`src/rtl/bus_pkg.sv`:
```
// Shared constants and types for the two-master data bus arbiter:
// address windows, master indices and the arbitration state encoding.
package bus_pkg;

    // Default address windows (12-bit master address space)
    localparam logic [11:0] DATA_BASE = 12'h200;
    localparam logic [11:0] PERI_BASE = 12'h700;
    localparam int          PERI_AW   = 5;

    // Master indices
    localparam logic M0 = 1'b0;
    localparam logic M1 = 1'b1;

    // Arbitration state: which master held the bus in the previous cycle
    typedef enum logic [1:0] {
        IDLE = 2'b00,
        OWN0 = 2'b01,
        OWN1 = 2'b10
    } arb_state_e;

    // One-hot grant vector for a master index
    function automatic logic [1:0] master_onehot(input logic idx);
        logic [1:0] oh;
        if (idx == M1) begin
            oh = 2'b10;
        end else begin
            oh = 2'b01;
        end
        return oh;
    endfunction

endpackage

```
`src/rtl/rr_arbiter2.sv`:
```
// Two-way round-robin arbiter with bounded lock. Grant is combinational
// from the requests and the registered owner/last/lock-count state.
module rr_arbiter2
    import bus_pkg::*;
#(
    parameter int MAX_LOCK = 8
) (
    input  logic       clk,
    input  logic       rst,
    input  logic [1:0] req,
    input  logic [1:0] lock,
    output logic [1:0] gnt
);

    localparam int                CNT_W   = $clog2(MAX_LOCK + 1);
    localparam logic [CNT_W-1:0]  CNT_MAX = CNT_W'(MAX_LOCK);
    localparam logic [CNT_W-1:0]  CNT_ZERO = {CNT_W{1'b0}};

    arb_state_e       state_q, state_d;
    logic             last_q, last_d;
    logic [CNT_W-1:0] lock_cnt_q, lock_cnt_d;

    logic owner_vld_s;
    logic owner_s;
    logic gidx_s;

    // Decode the previous-cycle owner from the state register
    always_comb begin
        owner_vld_s = (state_q != IDLE);
        if (state_q == OWN1) begin
            owner_s = M1;
        end else begin
            owner_s = M0;
        end
    end

    // Grant selection: single requester wins, locked owner keeps the bus
    // while under the lock bound, otherwise alternate away from last
    always_comb begin
        gnt = 2'b00;
        case (req)
            2'b00: gnt = 2'b00;
            2'b01: gnt = 2'b01;
            2'b10: gnt = 2'b10;
            2'b11: begin
                if (owner_vld_s && lock[owner_s] && (lock_cnt_q < CNT_MAX)) begin
                    gnt = master_onehot(owner_s);
                end else begin
                    gnt = master_onehot(~last_q);
                end
            end
            default: gnt = 2'b00;
        endcase
    end

    // Next owner, last pointer and consecutive-lock counter
    always_comb begin
        state_d    = state_q;
        last_d     = last_q;
        lock_cnt_d = lock_cnt_q;
        gidx_s     = gnt[1];
        if (gnt == 2'b00) begin
            state_d    = IDLE;
            lock_cnt_d = CNT_ZERO;
        end else begin
            if (gidx_s == M1) begin
                state_d = OWN1;
            end else begin
                state_d = OWN0;
            end
            last_d = gidx_s;
            if (owner_vld_s && (gidx_s == owner_s)) begin
                // Same master again: count only while the other one waits
                if (req[~gidx_s] && (lock_cnt_q < CNT_MAX)) begin
                    lock_cnt_d = lock_cnt_q + CNT_W'(1);
                end else begin
                    lock_cnt_d = lock_cnt_q;
                end
            end else begin
                lock_cnt_d = CNT_ZERO;
            end
        end
    end

    // Arbitration state registers; after reset M0 wins the first tie
    always_ff @(posedge clk or posedge rst) begin
        if (rst) begin
            state_q    <= IDLE;
            last_q     <= M1;
            lock_cnt_q <= CNT_ZERO;
        end else begin
            state_q    <= state_d;
            last_q     <= last_d;
            lock_cnt_q <= lock_cnt_d;
        end
    end

endmodule

```
`src/rtl/data_bus_arbiter.sv`:
```
// Shares the data memory and peripheral windows between the core load/store
// port (M0) and a second master (M1). Address decode, slave muxing and the
// one-cycle registered read response live here; arbitration is in rr_arbiter2.
module data_bus_arbiter #(
    parameter int                INST_MEM_N = 9,
    parameter int                DATA_MEM_N = 8,
    parameter int                ADDR_W     = 12,
    parameter logic [ADDR_W-1:0] PERI_BASE  = 12'h700,
    parameter int                MAX_LOCK   = 8
) (
    input  logic                       clk,
    input  logic                       rst,
    input  logic [1:0]                 m_req,
    input  logic [1:0]                 m_lock,
    input  logic [1:0]                 m_we,
    input  logic [ADDR_W-1:0]          m0_addr,
    input  logic [ADDR_W-1:0]          m1_addr,
    input  logic [31:0]                m0_wdata,
    input  logic [31:0]                m1_wdata,
    output logic [1:0]                 m_gnt,
    output logic [1:0]                 m_rvalid,
    output logic                       m_rerr,
    output logic [31:0]                m_rdata,
    output logic [DATA_MEM_N-1:0]      mem_addr,
    output logic [31:0]                mem_wd,
    output logic [31:0]                peri_wd,
    output logic                       mem_we,
    output logic                       peri_we,
    input  logic [31:0]                mem_rd,
    input  logic [31:0]                peri_rd,
    output logic [bus_pkg::PERI_AW-1:0] peri_addr
);

    // Window bounds widened to 32 bits so the upper bound never overflows
    localparam logic [31:0] MEM_LO_C  = 32'd1 << INST_MEM_N;
    localparam logic [31:0] MEM_HI_C  = MEM_LO_C + (32'd1 << DATA_MEM_N);
    localparam logic [31:0] PERI_LO_C = 32'(PERI_BASE);

    logic [1:0]        gnt_s;
    logic              any_gnt_s;
    logic [ADDR_W-1:0] addr_s;
    logic [31:0]       addr_ext_s;
    logic              we_s;
    logic [31:0]       wdata_s;
    logic              hit_mem_s;
    logic              hit_peri_s;
    logic              rd_s;

    logic [1:0]  rvalid_d, rvalid_q;
    logic        rerr_d, rerr_q;
    logic [31:0] rdata_d, rdata_q;

    rr_arbiter2 #(
        .MAX_LOCK (MAX_LOCK)
    ) u_arb (
        .clk  (clk),
        .rst  (rst),
        .req  (m_req),
        .lock (m_lock),
        .gnt  (gnt_s)
    );

    assign m_gnt = gnt_s;

    // Select the granted master's command; with no grant M0 drives the slaves
    always_comb begin
        any_gnt_s = |gnt_s;
        if (gnt_s[1]) begin
            addr_s  = m1_addr;
            we_s    = m_we[1];
            wdata_s = m1_wdata;
        end else begin
            addr_s  = m0_addr;
            we_s    = m_we[0];
            wdata_s = m0_wdata;
        end
    end

    // Address decode and slave-side addresses, data and write strobes
    always_comb begin
        addr_ext_s = 32'(addr_s);
        hit_mem_s  = (addr_ext_s >= MEM_LO_C) && (addr_ext_s < MEM_HI_C);
        hit_peri_s = (addr_ext_s >= PERI_LO_C);
        mem_addr   = DATA_MEM_N'(addr_ext_s - MEM_LO_C);
        peri_addr  = bus_pkg::PERI_AW'(addr_ext_s - PERI_LO_C);
        mem_wd     = wdata_s;
        peri_wd    = wdata_s;
        mem_we     = any_gnt_s & we_s & hit_mem_s;
        peri_we    = any_gnt_s & we_s & hit_peri_s;
        rd_s       = any_gnt_s & ~we_s;
    end

    // Read response capture: data from the hit window, zero plus error on a miss
    always_comb begin
        rvalid_d = 2'b00;
        rerr_d   = 1'b0;
        rdata_d  = rdata_q;
        if (rd_s) begin
            rvalid_d = gnt_s;
            if (hit_mem_s) begin
                rdata_d = mem_rd;
            end else if (hit_peri_s) begin
                rdata_d = peri_rd;
            end else begin
                rdata_d = 32'h0000_0000;
                rerr_d  = 1'b1;
            end
        end else begin
            rvalid_d = 2'b00;
            rerr_d   = 1'b0;
        end
    end

    // Read response registers; reset drops any response in flight
    always_ff @(posedge clk or posedge rst) begin
        if (rst) begin
            rvalid_q <= 2'b00;
            rerr_q   <= 1'b0;
            rdata_q  <= 32'h0000_0000;
        end else begin
            rvalid_q <= rvalid_d;
            rerr_q   <= rerr_d;
            rdata_q  <= rdata_d;
        end
    end

    assign m_rvalid = rvalid_q;
    assign m_rerr   = rerr_q;
    assign m_rdata  = rdata_q;

endmodule
```
`config.mk`:
```
export PLATFORM = ihp-sg13g2
export DESIGN_NAME = data_bus_arbiter
export DESIGN_NICKNAME = d
export VERILOG_FILES = /design/src/rtl/bus_pkg.sv /design/src/rtl/rr_arbiter2.sv /design/src/rtl/data_bus_arbiter.sv
export SDC_FILE = /design/constraint.sdc
export NUM_CORES = 1
export LEC_CHECK = 0
export ABC_AREA = 1
export BUFFER_PORTS_ARGS = -buffer_cell sg13g2_buf_4
export CORE_UTILIZATION = 25
export DETAILED_ROUTE_END_ITERATION = 7
export GPL_ROUTABILITY_DRIVEN = 0
export HOLD_SLACK_MARGIN = 0.05
export PLACE_DENSITY_LB_ADDON = 0.3
export RECOVER_POWER = 100
export SLEW_MARGIN = 25
export SYNTH_ARGS = -nofsm -noshare
export SYNTH_HDL_FRONTEND = slang
export SYNTH_HIERARCHICAL = 1
export SYNTH_SLANG_ARGS = --single-unit
```
`constraint.sdc`:
```
create_clock -name clk -period 3.2 [get_ports clk]
set_input_delay 0.96 -clock clk [delete_from_list [all_inputs] [get_ports clk]]
set_output_delay 0.96 -clock clk [all_outputs]
set_load 0.02 [all_outputs]
```
`ihp-sg13g2_excerpts/config.mk`:
```
# From ihp-sg13g2/config.mk (excerpt)
# The design's config.mk overrides what is set with ?=.
export DONT_USE_CELLS += \
sg13g2_lgcp_1 \
sg13g2_sighold \
sg13g2_slgcp_1 \
sg13g2_dfrbp_2
export CORE_MARGIN ?= 17.5
export PLACE_DENSITY ?= 0.65
export MIN_ROUTING_LAYER    ?= Metal2
export MAX_ROUTING_LAYER    ?= Metal5
```
`ihp-sg13g2_excerpts/tech.lef`:
```
# From ihp-sg13g2/lef/sg13g2_tech.lef (excerpt)
LAYER Metal1
  TYPE ROUTING ;
  DIRECTION HORIZONTAL ;
  PITCH 0.42 ;
  WIDTH 0.16 ;
END Metal1
LAYER Metal2
  TYPE ROUTING ;
  DIRECTION VERTICAL ;
  PITCH 0.48 ;
  WIDTH 0.20 ;
END Metal2
LAYER Metal3
  TYPE ROUTING ;
  DIRECTION HORIZONTAL ;
  PITCH 0.42 ;
  WIDTH 0.20 ;
END Metal3
LAYER Metal4
  TYPE ROUTING ;
  DIRECTION VERTICAL ;
  PITCH 0.48 ;
  WIDTH 0.20 ;
END Metal4
LAYER Metal5
  TYPE ROUTING ;
  DIRECTION HORIZONTAL ;
  PITCH 0.42 ;
  WIDTH 0.20 ;
END Metal5
# From ihp-sg13g2/lef/sg13g2_stdcell.lef (excerpt)
SITE CoreSite
  CLASS CORE ;
  SIZE 0.48 BY 3.78 ;
END CoreSite
```
`ihp-sg13g2_excerpts/setRC.tcl`:
```
# From ihp-sg13g2/setRC.tcl (excerpt)
# kohm/um and pF/um, for estimates until the routed wires are extracted.
set_layer_rc -layer Metal2 -resistance 2.53519E-03 -capacitance 1.69121E-04
set_layer_rc -layer Metal3 -resistance 1.54329E-03 -capacitance 1.82832E-04
set_layer_rc -layer Metal4 -resistance 6.31424E-04 -capacitance 1.66454E-04
set_layer_rc -layer Metal5 -resistance 6.84051E-04 -capacitance 8.57431E-05
set_wire_rc -signal -resistance 2.07259E-03 -capacitance 1.73072E-04
set_wire_rc -clock -resistance 2.48603E-03 -capacitance 1.44812E-04
```
`ihp-sg13g2_excerpts/cells.lib`:
```
/* Excerpt of the cell library that the flow read, with its values unchanged. Cells: for some kinds
   of gate, the type with the most total area after synthesis of run 1. It also covers part of the
   worst setup path after synthesis of run 1. Some of that path's arcs have their delay table, with
   only the index points near the path's slews and loads. Where several tables fit an arc's edges,
   the slowest sets its delay; tables that set no delay on this path are left out. Further tables
   are examples, with their first few index points only. Other cells, attributes and tables are
   omitted. */
/* ihp-sg13g2/lib/sg13g2_stdcell_typ_1p20V_25C.lib */
library (sg13g2_stdcell_typ_1p20V_25C) {
  delay_model : table_lookup;
  capacitive_load_unit (1,pf);
  leakage_power_unit : "1pW";
  time_unit : "1ns";
  voltage_unit : "1V";
  nom_temperature : 25;
  nom_voltage : 1.2;
  operating_conditions (sg13g2_stdcell_typ_1p20V_25C) {
    process : 1;
    temperature : 25;
    voltage : 1.2;
  }
  power_lut_template (POWER_7x7ds1) {
    variable_1 : input_transition_time;
    variable_2 : total_output_net_capacitance;
  }
  lu_table_template (TIMING_DELAY_7x7ds1) {
    variable_1 : input_net_transition;
    variable_2 : total_output_net_capacitance;
  }
  power_lut_template (passive_POWER_7x1ds1) {
    variable_1 : input_transition_time;
  }
  cell (sg13g2_buf_1) {
    area : 7.2576;
    pin (X) {
      direction : "output";
      function : "A";
      max_capacitance : 0.3;
      timing () {
        related_pin : "A";
        timing_sense : positive_unate;
        timing_type : combinational;
        cell_rise (TIMING_DELAY_7x7ds1) {
          index_1 ("0.0186, 0.0966, 0.174");
          index_2 ("0.0234, 0.039, 0.0648");
          values ( \
            "0.115315, 0.158891, 0.230819", \
            "0.149228, 0.192875, 0.26469", \
            "0.170779, 0.214343, 0.286279" \
          );
        }
        cell_fall (TIMING_DELAY_7x7ds1) {
          index_1 ("0.0186, 0.0966, 0.174");
          index_2 ("0.001, 0.0234");
          values ( \
            "0.0526983, 0.107891", \
            "0.0854813, 0.142136", \
            "0.105421, 0.163464" \
          );
        }
      }
    }
    pin (A) {
      direction : "input";
      capacitance : 0.00226339;
    }
  }
  cell (sg13g2_buf_8) {
    area : 23.5872;
    pin (X) {
      direction : "output";
      function : "A";
      max_capacitance : 2.4;
      timing () {
        related_pin : "A";
        timing_sense : positive_unate;
        timing_type : combinational;
        cell_rise (TIMING_DELAY_7x7ds1) {
          index_1 ("0.174, 0.3294");
          index_2 ("0.001, 0.1872");
          values ( \
            "0.118276, 0.194256", \
            "0.153844, 0.234287" \
          );
        }
      }
    }
    pin (A) {
      direction : "input";
      capacitance : 0.00856578;
    }
  }
  cell (sg13g2_dfrbpq_1) {
    area : 48.9888;
    cell_leakage_power : 510.516;
    pin (Q) {
      direction : "output";
      function : "IQ";
      max_capacitance : 0.3;
    }
    pin (CLK) {
      direction : "input";
      capacitance : 0.00276968;
      internal_power () {
        rise_power (passive_POWER_7x1ds1) {
          index_1 ("0.0186, 0.0966, 0.174");
          values ( \
            "0.0110468, 0.0106605, 0.0106869" \
          );
        }
      }
    }
    pin (D) {
      direction : "input";
      capacitance : 0.00141962;
    }
    pin (RESET_B) {
      direction : "input";
      capacitance : 0.00508666;
    }
    ff (IQ,IQN) {
      clear : "RESET_B'";
      clocked_on : "CLK";
      next_state : "D";
    }
  }
  cell (sg13g2_inv_1) {
    area : 5.4432;
    pin (Y) {
      direction : "output";
      function : "!(A)";
      max_capacitance : 0.3;
      timing () {
        related_pin : "A";
        timing_sense : negative_unate;
        timing_type : combinational;
        cell_rise (TIMING_DELAY_7x7ds1) {
          index_1 ("0.0186, 0.0966");
          index_2 ("0.0234, 0.039, 0.0648");
          values ( \
            "0.0848969, 0.128137, 0.199515", \
            "0.127379, 0.172342, 0.243951" \
          );
        }
      }
    }
    pin (A) {
      direction : "input";
      capacitance : 0.00286745;
    }
  }
  cell (sg13g2_mux2_1) {
    area : 18.144;
    cell_leakage_power : 246.339;
    pin (X) {
      direction : "output";
      function : "(!S*A0)+(S*A1)";
      max_capacitance : 0.3;
      timing () {
        related_pin : "S";
        timing_sense : negative_unate;
        timing_type : combinational;
        when : "(A0 * !A1)";
        cell_fall (TIMING_DELAY_7x7ds1) {
          index_1 ("0.174, 0.3294");
          index_2 ("0.001, 0.0234, 0.039");
          values ( \
            "0.193266, 0.259153, 0.295551", \
            "0.223782, 0.289763, 0.326061" \
          );
        }
      }
      internal_power () {
        related_pin : "S";
        rise_power (POWER_7x7ds1) {
          index_1 ("0.0186, 0.0966, 0.174");
          index_2 ("0.001, 0.0234, 0.039");
          values ( \
            "0.00907677, 0.00945737, 0.00948487", \
            "0.00898543, 0.00934673, 0.00940513", \
            "0.00895423, 0.00924473, 0.00930633" \
          );
        }
      }
    }
    pin (A0) {
      direction : "input";
      capacitance : 0.00278055;
    }
    pin (A1) {
      direction : "input";
      capacitance : 0.00288461;
    }
    pin (S) {
      direction : "input";
      capacitance : 0.00505031;
    }
  }
  cell (sg13g2_nand2b_2) {
    area : 14.5152;
    cell_leakage_power : 207.93;
    pin (Y) {
      direction : "output";
      function : "!(!A_N*B)";
      max_capacitance : 0.6;
    }
    pin (A_N) {
      direction : "input";
      capacitance : 0.00219968;
    }
    pin (B) {
      direction : "input";
      capacitance : 0.00561566;
    }
  }
  cell (sg13g2_nand3_1) {
    area : 9.072;
    pin (Y) {
      direction : "output";
      function : "!(A*B*C)";
      max_capacitance : 0.3;
      timing () {
        related_pin : "A";
        timing_sense : negative_unate;
        timing_type : combinational;
        cell_fall (TIMING_DELAY_7x7ds1) {
          index_1 ("0.0186, 0.0966");
          index_2 ("0.001, 0.0234, 0.039");
          values ( \
            "0.0439296, 0.180243, 0.273306", \
            "0.0694206, 0.217081, 0.310674" \
          );
        }
      }
      timing () {
        related_pin : "B";
        timing_sense : negative_unate;
        timing_type : combinational;
        cell_rise (TIMING_DELAY_7x7ds1) {
          index_1 ("0.0186, 0.0966");
          index_2 ("0.001, 0.0234");
          values ( \
            "0.0295372, 0.0930953", \
            "0.057047, 0.136423" \
          );
        }
      }
    }
    pin (A) {
      direction : "input";
      capacitance : 0.00287977;
    }
    pin (B) {
      direction : "input";
      capacitance : 0.00300949;
    }
    pin (C) {
      direction : "input";
      capacitance : 0.00297917;
    }
  }
  cell (sg13g2_nor2b_1) {
    area : 9.072;
    cell_leakage_power : 130.258;
    pin (Y) {
      direction : "output";
      function : "!(A+!B_N)";
      max_capacitance : 0.3;
    }
    pin (A) {
      direction : "input";
      capacitance : 0.00292348;
    }
    pin (B_N) {
      direction : "input";
      capacitance : 0.00226593;
    }
  }
}
```
==> After elaboration in Yosys (flattened, before gate mapping) <==
Cells that the tools add are included.
{ "word_totals": {"regBits": 42, "input_bits": 160, "output_inout_bits": 116, "elab_cells": 59} }
{ "op_classes": {"addsub": 3, "n_lt_le_gt_ge": 6, "eq_ne": 6, "n_mux": 23, "bitwise_logic": 6, "reduce_logical": 9} }
{ "ops": {"columns": ["operator", "n"], "rows": [
  ["32-bit two-way mux", 3],
  ["12-bit by 10-bit greater-or-equal comparator with 1-bit output (second input constant)", 1],
  ["12-bit by 11-bit greater-or-equal comparator with 1-bit output (second input constant)", 1],
  ["12-bit by 10-bit less-than comparator with 1-bit output (second input constant)", 1],
  ["12-bit two-way mux", 1],
  ["2-bit two-way mux", 6],
  ["4-bit two-way mux", 3],
  ["1-bit two-way mux", 9],
  ["2-bit one-hot mux with 4 select lines", 1],
  ["8-bit by 1-bit subtractor with 8-bit output (second input constant)", 1],
  ["2-bit == test (second input constant)", 3],
  ["1-bit logical AND", 5],
  ["5-bit by 1-bit subtractor with 5-bit output (second input constant)", 1],
  ["4-bit by 1-bit adder with 4-bit output (second input constant)", 1],
  ["1-bit AND", 4],
  ["2-bit logical NOT", 2],
  ["1-bit by 2-bit less-than comparator with 1-bit output (second input constant)", 2],
  ["4-bit less-than comparator (second input constant)", 1],
  ["3-bit by 2-bit != test with 1-bit output (second input constant)", 1],
  ["2-bit by 1-bit == test with 1-bit output (second input constant)", 1],
  ["1-bit inverter", 2],
  ["2-bit nonzero test", 1],
  ["2-bit OR reduction", 1],
  ["1-bit == test", 1]
]} }

==> Depth between registers and ports, before layout <==
Gate-level depths: netlist of run 1.
{ "depth": {"ltp_word": 15, "ltp_mapped": 17, "ltp_nobuf": 16} }

==> Cells and area by module <==
The synthesis of run 1 kept the hierarchy.
{ "modules_own_cells": {"columns": ["mod", "instances", "cells_each", "area_per_inst_um2", "seq_area_each_um2"], "rows": [
  ["data_bus_arbiter", 1, 396, 5392.4, 1714.6],
  ["rr_arbiter2", 1, 41, 640.5, 342.9]
]} }

==> Worst setup path before layout of run 1 <==
OpenSTA, ideal clock, no wires.
{ "synth_timing": {"path_type": "input -> output", "startpoint": "input port m_lock[1]", "endpoint": "output port peri_addr[0] (netlist name)", "arrival_ns": 2.171, "t_required_ns": 2.240, "slack_ns": 0.069, "path_stages": 10, "path_cell_list": "nand3_1 nand2_1 nand3_1 nand3_1 nand2_2 inv_1 buf_8 buf_1 mux2_1 buf_1"} }
{ "synth_between": {"elab_chain_len": 8} }
{ "synth_lines": {"columns": ["item", "line_no", "rtl"], "rows": [
  ["start, declared", "data_bus_arbiter.sv:14", "input logic [1:0] m_lock,"],
  ["1-bit two-way mux (not written as such) (2 in series)", "rr_arbiter2.sv:46", "if (owner_vld_s && lock[owner_s] && (lock_cnt_q < CNT_MAX)) begin"],
  ["1-bit logical AND (2 in series)", "rr_arbiter2.sv:46", null],
  ["2-bit two-way mux", "rr_arbiter2.sv:46", null],
  ["2-bit one-hot mux with 4 select lines", "rr_arbiter2.sv:41", "case (req)"],
  ["net m_gnt[1]", "data_bus_arbiter.sv:20", "output logic [1:0] m_gnt,"],
  ["12-bit two-way mux", "data_bus_arbiter.sv:68", "if (gnt_s[1]) begin"],
  ["5-bit by 1-bit subtractor with 5-bit output", "data_bus_arbiter.sv:85", "peri_addr = bus_pkg::PERI_AW'(addr_ext_s - PERI_LO_C);"],
  ["end, declared", "data_bus_arbiter.sv:31", "output logic [bus_pkg::PERI_AW-1:0] peri_addr"]
]} }
The timed path passes the listed nets, and every way through them passes these cells. The select of a mux whose other input is x is not followed.

==> Worst setup path after layout of run 1 <==
{ "layout_timing": {"startpoint": "input port m_lock[1]", "endpoint": "output port peri_wd[11]"} }
{ "layout_between": {"elab_chain_len": 7} }
{ "layout_lines": {"columns": ["item", "line_no", "rtl"], "rows": [
  ["1-bit two-way mux (not written as such) (2 in series)", "rr_arbiter2.sv:46", null],
  ["1-bit logical AND (2 in series)", "rr_arbiter2.sv:46", null],
  ["2-bit two-way mux", "rr_arbiter2.sv:46", null],
  ["2-bit one-hot mux with 4 select lines", "rr_arbiter2.sv:41", null],
  ["32-bit two-way mux", "data_bus_arbiter.sv:68", null],
  ["end, declared", "data_bus_arbiter.sv:26", "output logic [31:0] peri_wd,"]
]} }
Every way passes these cells. The select of a mux whose other input is x is not followed.

==> Cells and area after synthesis of run 1, for the excerpt's cell types <==
{ "synth_cells_by_type": {"columns": ["cell_type", "n", "area_um2"], "rows": [
  ["dfrbpq_1", 42, 2057.5],
  ["mux2_1", 40, 725.8],
  ["nand2b_2", 30, 435.5],
  ["nand3_1", 38, 344.7],
  ["nor2b_1", 38, 344.7],
  ["buf_1", 44, 319.3],
  ["buf_8", 13, 306.6],
  ["inv_1", 44, 239.5],
  ["other types (17)", 148, 1259.2],
  ["total", 437, 6032.9]
]} }

==> Slew, load and delay along the worst setup path after synthesis of run 1 <==
OpenSTA, ideal clock, no wires.
{ "synth_launch": {"path_type": "input -> output", "input_arrival_ns": 0.9600} }
{ "synth_arcs": {"columns": ["cell_type", "pins", "edges", "input_slew_ns", "fanout", "output_load_pF", "cell_delay_ns"], "rows": [
  ["nand3_1", "C to Y", "rise to fall", 0.0000, 1, 0.0028, 0.0620],
  ["nand2_1", "A to Y", "fall to rise", 0.0501, 2, 0.0058, 0.0470],
  ["nand3_1", "A to Y", "rise to fall", 0.0408, 1, 0.0029, 0.0630],
  ["nand3_1", "B to Y", "fall to rise", 0.0528, 2, 0.0086, 0.0655],
  ["nand2_2", "A to Y", "rise to fall", 0.0573, 3, 0.0085, 0.0563],
  ["inv_1", "A to Y", "fall to rise", 0.0443, 4, 0.0530, 0.1814],
  ["buf_8", "A to X", "rise to rise", 0.2205, 10, 0.0302, 0.1410],
  ["buf_1", "A to X", "rise to rise", 0.0376, 10, 0.0510, 0.2005],
  ["mux2_1", "S to X", "rise to fall", 0.2149, 2, 0.0222, 0.2638],
  ["buf_1", "A to X", "fall to fall", 0.0890, 1, 0.0200, 0.1302]
]} }
{ "synth_path_end": {"arrival_ns": 2.1708, "t_required_ns": 2.2400, "slack_ns": 0.0692} }

==> metrics.cfg, run 1 <==
[outcome]
status=complete, no violations

[timing]
drv_slew=0
max_freq_mhz=322
setup_viol=0
fin_tns_setup_ns=0
drv_fanout=0
finalHoldViolCount=0
worstMarginPinSlew_ns=0.279
worst_slack_ns=0.0933
fin_skew_ns=0.00214
relSlewSlack=0.889
finalCriticalPeriod_ns=3.11
rsz0062_at_grt=false
fin_crit_sh=0.971

[setup_path]
r2r-end=m_rdata[18]
worstReg2RegStart=u_arb/state_q[0]
cp_max_fo=8
crit_required_ns=2.24
crit_type=in2out
r2r_cells=21
r2r_setup_slack_ns=1.00
setup.worst_path.end_class=output pin
cp.arrival_ns=2.15
start_kind=primary input

[clocking]
hold_buffers=0
htreeDepth=3
clkTransAtPathRegs_ns=0.03
clk_latency_ns=0.17
cts_sinks=42
cts_buffers=9
cts_tree=done
ctsLongestPathBuffers=2
cts-root-buf=buf_8

[floorplan]
initial_core_util=0.257
taps=0
dieWidth_um=190
std_cell_rows=40
core_area_um2=23400
num_io_pins=276
die_h_um=190
dieArea_um2=36200

[routing]
wl_metal4_um=314
dr.pass1.iters=4
final_antenna_net_count=0
wl_metal3_um=9110
vias=3573
via_per_inst=5.03
metal2_length_um=12300
totalWireLength_um=21800
drc=0
drt_iter0_markers=136
wire_per_inst_um=30.6

[yosys]
synthDominantCellAreaShare=0.341
synth_flop_cell=dfrbpq_1
netlist_area_um2=6030
synth.avg_cell_area_um2=13.8
yosys_register_bits=42
ys_seq_area_frac=0.341
syn_nets=597
synth.distinct_cells=25
yosysWarnings=4
synth_area_leader_cell=dfrbpq_1
synth_commonest_cells=nand2_1 (52), buf_1 (44), inv_1 (44)
synth_most_common_cell=nand2_1
synthTopCellsByArea=dfrbpq_1 (34%), mux2_1 (12%), nand2b_2 (7.2%)
syn_inst=437

[layout]
fin_area_um2=9150
drive_above_1_share=0.307
final_util=0.390
antennaDiodeCount=0
nets=867
fillers=1542
syn2layout_area_growth_pct=51.6

[min_path]
hold_depth=2
worstHoldStart=u_arb/last_q
worstHoldEndpoint=u_arb/last_q
hp-class=reg2reg

[power_and_ir_drop]
power_leakage_nw=954
ir_worst_vdd_v=0.00412
power_density_nw_per_um2=214

[global_routing]
grt_max_degree=9
grt_pass1_wl_um=31400
first_global_vias=4001
overflow=0
grtUsageTotal=0.0801
antenna_found_initial=0

[place]
post-dp-hpwl_um=19600
placement.io_buffers=275
dpl_cell_area_um2=9700
dp_slack_ns=0.120

[flow_run]
max_cap_viol_count=0

## power breakdown
group          internal [W]  total, W  switching [W]
logic              0.000351  0.000710       0.000359
clock network      0.000212  0.000360       0.000146
registers          0.000856  0.000892      0.0000356
total               0.00142   0.00196       0.000541
## state kept, by name, indices dropped and copies added, names as in the netlist
name,count
m_rdata,32
u_arb/last_q,1
m_rerr,1
m_rvalid,2
u_arb/state_q,2
u_arb/lock_cnt_q,4
## critical path, stage by stage
cell     delay (ns)
buf_4          0.06
nand3_1        0.07
nand2_1        0.06
nand3_1        0.07
nand3_1        0.07
nand2_2        0.06
inv_1          0.07
buf_8          0.09
buf_1          0.23
mux2_1         0.26
buf_1          0.14
## worst max-delay path by stage
stage,start,end,slack (ns),depth (start not counted)
6_report,m_lock[1],peri_wd[11],0.09,11
3_5_place_dp,m_lock[1],peri_wd[11],0.12,11
2_1_floorplan,m_lock[1],peri_addr[0],0.07,10
4_1_cts,m_lock[1],peri_wd[11],0.11,11
3_3_place_gp,m_lock[1],peri_wd[10],0.14,12
5_1_grt,m_lock[1],peri_wd[11],0.02,11
## per-layer routing
| layer | vias up | part of all wire | GRT usage |
|---|---|---|---|
| Metal5 | - | 0 | 0 |
| Metal4 | 0 | 0.014 | 0 |
| Metal3 | 34 | 0.42 | 0.123 |
| Metal2 | 1624 | 0.57 | 0.205 |
| Metal1 | 1915 | - | - |
## metrics by stage
stage | total power (W) | hold slack [ns] | instances
global placement | 0.00175 | 0.293 | 696
CTS | 0.00212 | 0.301 | 711
floorplan | 0.00135 | 0.275 | 437
detailed placement | 0.00176 | 0.290 | 696
finish | 0.00196 | 0.298 | 711
global route | 0.00206 | 0.311 | 711
## layout make-up
| class | instances | area, µm² | share of cell area |
|---|---|---|---|
| clock inverter | 6 | 32.7 | 0.00357 |
| multi-input combinational | 286 | 2990 | 0.327 |
| inverter | 48 | 281 | 0.0307 |
| sequential | 42 | 2060 | 0.225 |
| timing repair buffer | 320 | 3570 | 0.391 |
| clock buffer | 9 | 212 | 0.0232 |
## cells by family after synthesis
kind of cell	count (synthesis)	share of synthesized area
and+or+nand+nor	204	0.311
buffers and inverters	109	0.160
DFF	42	0.341
muxes	40	0.120
AOI/OAI and AO/OA	39	0.0605
xor gates and xnor gates	3	0.00722
## cell usage in the layout (no fill, tap or decap), types with 3 or more instances in the layout
cell type,instances
inv_1,51
nor2b_1,38
nand3_1,38
mux2_1,40
nand2b_2,30
nor2_1,36
a21oi_1,34
nand2_1,54
buf_4,169
buf_1,148
buf_8,10
o21ai_1,4
nand2_2,3
dfrbpq_1,42
## repair_timing
action                     in CTS  in global routing
hold endpoints to repair        0                  0
setup endpoints to repair       0                  1
gates resized for setup         0                  1
setup buffers                   0                  0
No activity file was read; power rests on OpenSTA's default activity.
==> run 2, diff against run 1 <==
Settings changed: ABC_AREA 1 to not set.
==> metrics.cfg, run 2 <==
[setup_path]
start_kind=primary input
path_cells=buf_4, nor2b_1, a221oi_1, nor2b_2, buf_8, buf_8, buf_1, mux2_1, buf_1
slowest_stage=mux2_1
r2r_setup_slack_ns=1.30
cp_max_fo=7
setup.worst_path.end_class=output pin
cp.arrival_ns=2.09
max_stage_delay_ns=0.22
crit_type=in2out
crit_required_ns=2.24
worst-path-buf-inv=5
crit_family=buffers and inverters

[yosys]
netlist_area_um2=5550
synth_commonest_cells=buf_1 (47), dfrbpq_1 (42), mux2_1 (40)
synth_compound_area_frac=0.103
synth.avg_cell_area_um2=15.2
muxShareOfSynthArea=0.131
syn_nets=525
syn_inst=365
synthTopCellsByArea=dfrbpq_1 (37%), mux2_1 (13%), a221oi_1 (8.6%)
synth.distinct_cells=30
synth_most_common_cell=buf_1
yosys_register_bits=42
yosys.area_share.simple=0.227
synth_area_leader_cell=dfrbpq_1
yosysWarnings=4
synthDominantCellAreaShare=0.371
synth_comb_area_leader=simple AND/OR/NAND/NOR gates
ys_seq_area_frac=0.371
synth_xor_area_frac=0.00785
synth_flop_cell=dfrbpq_1

[timing]
max_freq_mhz=328
fin_crit_sh=0.953
worstMarginPinSlew_ns=0.238
finalHoldViolCount=0
setup_viol=0
holdWs_ns=0.317
drv_slew=0
drv_fanout=0
relSlewSlack=0.905
rsz0062_at_grt=false
finalCriticalPeriod_ns=3.05
fin_skew_ns=0.00311
fin_tns_setup_ns=0

[power_and_ir_drop]
combPwrFrac=0.298
switching_share=0.258
power_density_nw_per_um2=198
power.net_switching_w=0.000443
p_seq_frac=0.498
intPower_w=0.00127
ir_worst_vdd_v=0.00348
clkPwrFrac=0.204
power_leakage_nw=878

[clocking]
clk_latency_ns=0.17
htreeDepth=3
ctsLongestPathBuffers=2
clkTransAtPathRegs_ns=0.03
cts_setup_buffers=0
cts-root-buf=buf_8
ctsResizeCount=0
hold_buffers=0
cts_tree=done
cts_buffers=9
cts_sinks=42

[layout]
largest_reg_flops=32
fillers=1451
antennaDiodeCount=0
final_common_cell=buf_4
final_cell_mix=buf_4 (165), buf_1 (154), inv_1 (45), dfrbpq_1 (42), mux2_1 (40)
syn2layout_area_growth_pct=56.6
stdcell_count=635
drive_above_1_share=0.285
nets=791

[routing]
metal2_length_um=11500
drt_iter0_markers=123
wire_per_inst_um=31.8
wl_metal4_um=166
dr.pass1.iters=4
totalWireLength_um=20200
vias=3396
wl_metal3_um=8500
drc=0
via_per_inst=5.35
final_antenna_net_count=0

[place]
placement.io_buffers=275
post-dp-hpwl_um=18200
dp_cells=620

[min_path]
hp-class=reg2reg

[floorplan]
dieWidth_um=184
initial_core_util=0.254
taps=0
dieArea_um2=33800
core_area_um2=21900
std_cell_rows=39
num_io_pins=276
die_h_um=184

[global_routing]
grt_pass1_wl_um=29400
overflow=0
antenna_found_initial=0
first_global_vias=3729
grtUsageTotal=0.0789
grt_max_degree=9

[flow_run]
max_cap_viol_count=0

[outcome]
status=complete, no violations

run 2: cell count changes in the layout (fill, tap and decap cells not counted), moves of 6 or more:
cell	before	now
a221oi_1	0	33
nand3b_1	0	33
nor2b_1	38	6
a21oi_1	34	4
nand2b_2	30	0
nor2_1	36	9
nand2_1	54	32
buf_1	148	154
inv_1	51	45
run 2: stage by stage:
step           cell area, µm²  utilization  power [W]  setup WS (ns)
2_1_floorplan            5550            -    0.00114          0.191
3_3_place_gp             9280        0.424    0.00149          0.203
3_5_place_dp             9280        0.424    0.00150          0.176
4_1_cts                  9520        0.436    0.00185          0.179
5_1_grt                  8690        0.397    0.00180         0.0506
6_report                 8690        0.397    0.00172          0.150
run 2: worst register-to-register path: stages, from the launching register on:
cell and delay (ns):
dfrbpq_1 0.20, nand3b_1 0.11, a221oi_1 0.18, nor2b_2 0.09
buf_8 0.10, nor2_1 0.10, nand3_1 0.16, buf_1 0.19
buf_1 0.20, buf_1 0.18, a221oi_1 0.18, nand3b_1 0.10
run 2: layer usage:
metal / global-route usage / vias up / share of wire
Metal1: - / 1799 / -
Metal2: 0.207 / 1563 / 0.57
Metal3: 0.118 / 34 / 0.42
Metal4: 0 / 0 / 0.0082
Metal5: 0 / - / 0
run 2: power groups by stage:
stage / sequential (W) / clock [W] / combinational, W
after floorplan: 0.000902 / 0 / 0.000234
after global placement: 0.000866 / 0 / 0.000625
after detailed placement: 0.000867 / 0 / 0.000630
after CTS: 0.000861 / 0.000359 / 0.000633
after global routing: 0.000863 / 0.000381 / 0.000554
final: 0.000855 / 0.000350 / 0.000512
run 2: logic make-up (layout without fill, tap and decap cells):
| family | Yosys count | count (layout) |
|---|---|---|
| XOR/XNOR | 3 | 3 |
| multiplexers | 40 | 40 |
| flip-flops | 42 | 42 |
| AO/OA/AOI/OAI | 41 | 41 |
| buffers and inverters | 108 | 378 |
| AND/OR/NAND/NOR | 131 | 131 |
run 2: final cells by class:
cell class | count | area (µm²) | share of cell area
flip-flops and latches | 42 | 2060 | 0.237
multi-input cells | 215 | 2580 | 0.297
clock buffers | 9 | 212 | 0.0244
repair buffers | 323 | 3580 | 0.413
clock inverters | 6 | 32.7 | 0.00376
inverters | 40 | 223 | 0.0257
run 2: worst paths after layout:
kind / start / endpoint / cells past startpoint
setup reg to reg: u_arb/lock_cnt_q[3] / m_rdata[12] / 11
hold reg to reg: m_rdata[8] / m_rdata[8] / 2
hold / removal: m_rdata[8] / m_rdata[8] / 2
min in group asynchronous: rst / u_arb/last_q / 2
max in group asynchronous: rst / m_rdata[21] / 4
setup / recovery: m_lock[1] / peri_wd[8] / 9
==> run 3, diff against run 2 <==
Settings changed: CAP_MARGIN set to 40, SETUP_SLACK_MARGIN set to 0.3.
==> metrics.cfg, run 3 (synthesized netlist as in run 2, its figures left out) <==
[power_and_ir_drop]
power_density_nw_per_um2=189
ir_worst_vdd_v=0.00298
power_leakage_nw=843

[timing]
drv_fanout=0
setup_viol=0
relSlewSlack=0.829
worstMarginPinSlew_ns=0.428
worst_slack_ns=0.199
finalCriticalPeriod_ns=3.00
drv_slew=0
fin_crit_sh=0.938
rsz0062_at_grt=true
fin_tns_setup_ns=0
finalHoldViolCount=0
max_freq_mhz=333
fin_skew_ns=0.00256

[place]
post-dp-hpwl_um=19200
placement.io_buffers=275
dp_slack_ns=0.175
dp_cells=621

[setup_path]
setup.worst_path.end_class=output pin
crit_family=buffers and inverters
cp_max_fo=6
start_kind=primary input
path_cells=buf_16, nor2b_2, a221oi_1, nor2b_1, buf_1, buf_1, buf_16, mux2_2, buf_8
crit_required_ns=2.24
worst-path-buf-inv=5
cp.arrival_ns=2.04
max_stage_delay_ns=0.21
slowest_stage=mux2_2
crit_type=in2out

[routing]
vias=3453
totalWireLength_um=21900
final_antenna_net_count=0
drt_iter0_markers=134
dr.pass1.iters=4
via_per_inst=5.32
drc=0
wire_per_inst_um=33.8

[flow_run]
max_cap_viol_count=0

[floorplan]
initial_core_util=0.254
dieWidth_um=184
taps=0
die_h_um=184
std_cell_rows=39
dieArea_um2=33800
core_area_um2=21900
num_io_pins=276

[clocking]
ctsLongestPathBuffers=2
cts_sinks=42
hold_buffers=0
cts_buffers=9
htreeDepth=3
cts_tree=done
cts-root-buf=buf_8
clk_latency_ns=0.17
clkTransAtPathRegs_ns=0.03

[global_routing]
first_global_vias=3719
grtUsageTotal=0.0846
grt_max_degree=9
overflow=0
antenna_found_initial=0
grt_pass1_wl_um=31000

[layout]
antennaDiodeCount=0
final_cell_mix=buf_4 (215), buf_1 (92), inv_1 (45), dfrbpq_1 (42), nand3_1 (39)
final_util=0.447
fillers=1366
largest_reg_flops=32
syn2layout_area_growth_pct=76.2
nets=805
drive_above_1_share=0.461
final_common_cell=buf_4
stdcell_count=649

[min_path]
hp-class=reg2reg

[outcome]
status=complete, no violations

[run 3: per-stage QoR]
stage	hold slack (ns)	instance area [µm²]	power (W)
final	0.319	9770	0.00185
after global routing	0.335	9770	0.00193
after CTS	0.328	9710	0.00189
after detailed placement	0.315	9320	0.00150
after global placement	0.310	9320	0.00150
after floorplan	0.296	5640	0.00115
[run 3: final timing paths]
kind	cells after the start	start	to	slack, ns
max in group asynchronous	4	rst	m_rdata[16]	1.38
hold / removal	2	m_rdata[23]	m_rdata[23]	0.32
min in group asynchronous	2	rst	m_rvalid[0]	1.21
setup / recovery	9	m_lock[1]	peri_wd[14]	0.20
hold reg to reg	2	m_rdata[23]	m_rdata[23]	0.32
setup reg to reg	11	u_arb/lock_cnt_q[3]	m_rdata[11]	1.10
[run 3: tightest hold or removal path, stage by stage, from the launching register on]
cell and delay, ns:
dfrbpq_1 0.18, nand2_1 0.04, nand3b_1 0.07
[run 3: metal layers]
layer   wire length, µm  vias up  GRT usage  share of wire
Metal3             8560       57      0.121           0.39
Metal4              453        0    0.00106          0.021
Metal1                -     1828          -              -
Metal5                0        -          0              0
Metal2            12900     1568      0.228           0.59
[run 3: report_power, final]
| part | internal [W] | switching, W |
|---|---|---|
| Combinational | 0.000333 | 0.000296 |
| Clock | 0.000213 | 0.000152 |
| Sequential | 0.000825 | 0.0000285 |
| Total | 0.00137 | 0.000476 |
[run 3: area by class of cell]
cell class	instances	area (µm²)	share of cell area
Clock inverter	6	32.7	0.00334
Clock buffer	9	212	0.0217
Inverter	40	220	0.0225
Multi-Input combinational cell	215	2670	0.273
Timing Repair Buffer	337	4580	0.469
Sequential cell	42	2060	0.211
[run 3: timing repair]
action | in CTS | in global routing
endpoints found under the setup margin | 65 | 59
pin swaps | 4 | 1
gates resized for setup | 15 | 32
setup buffers | 3 | 10
endpoints found under the hold margin | 0 | 0
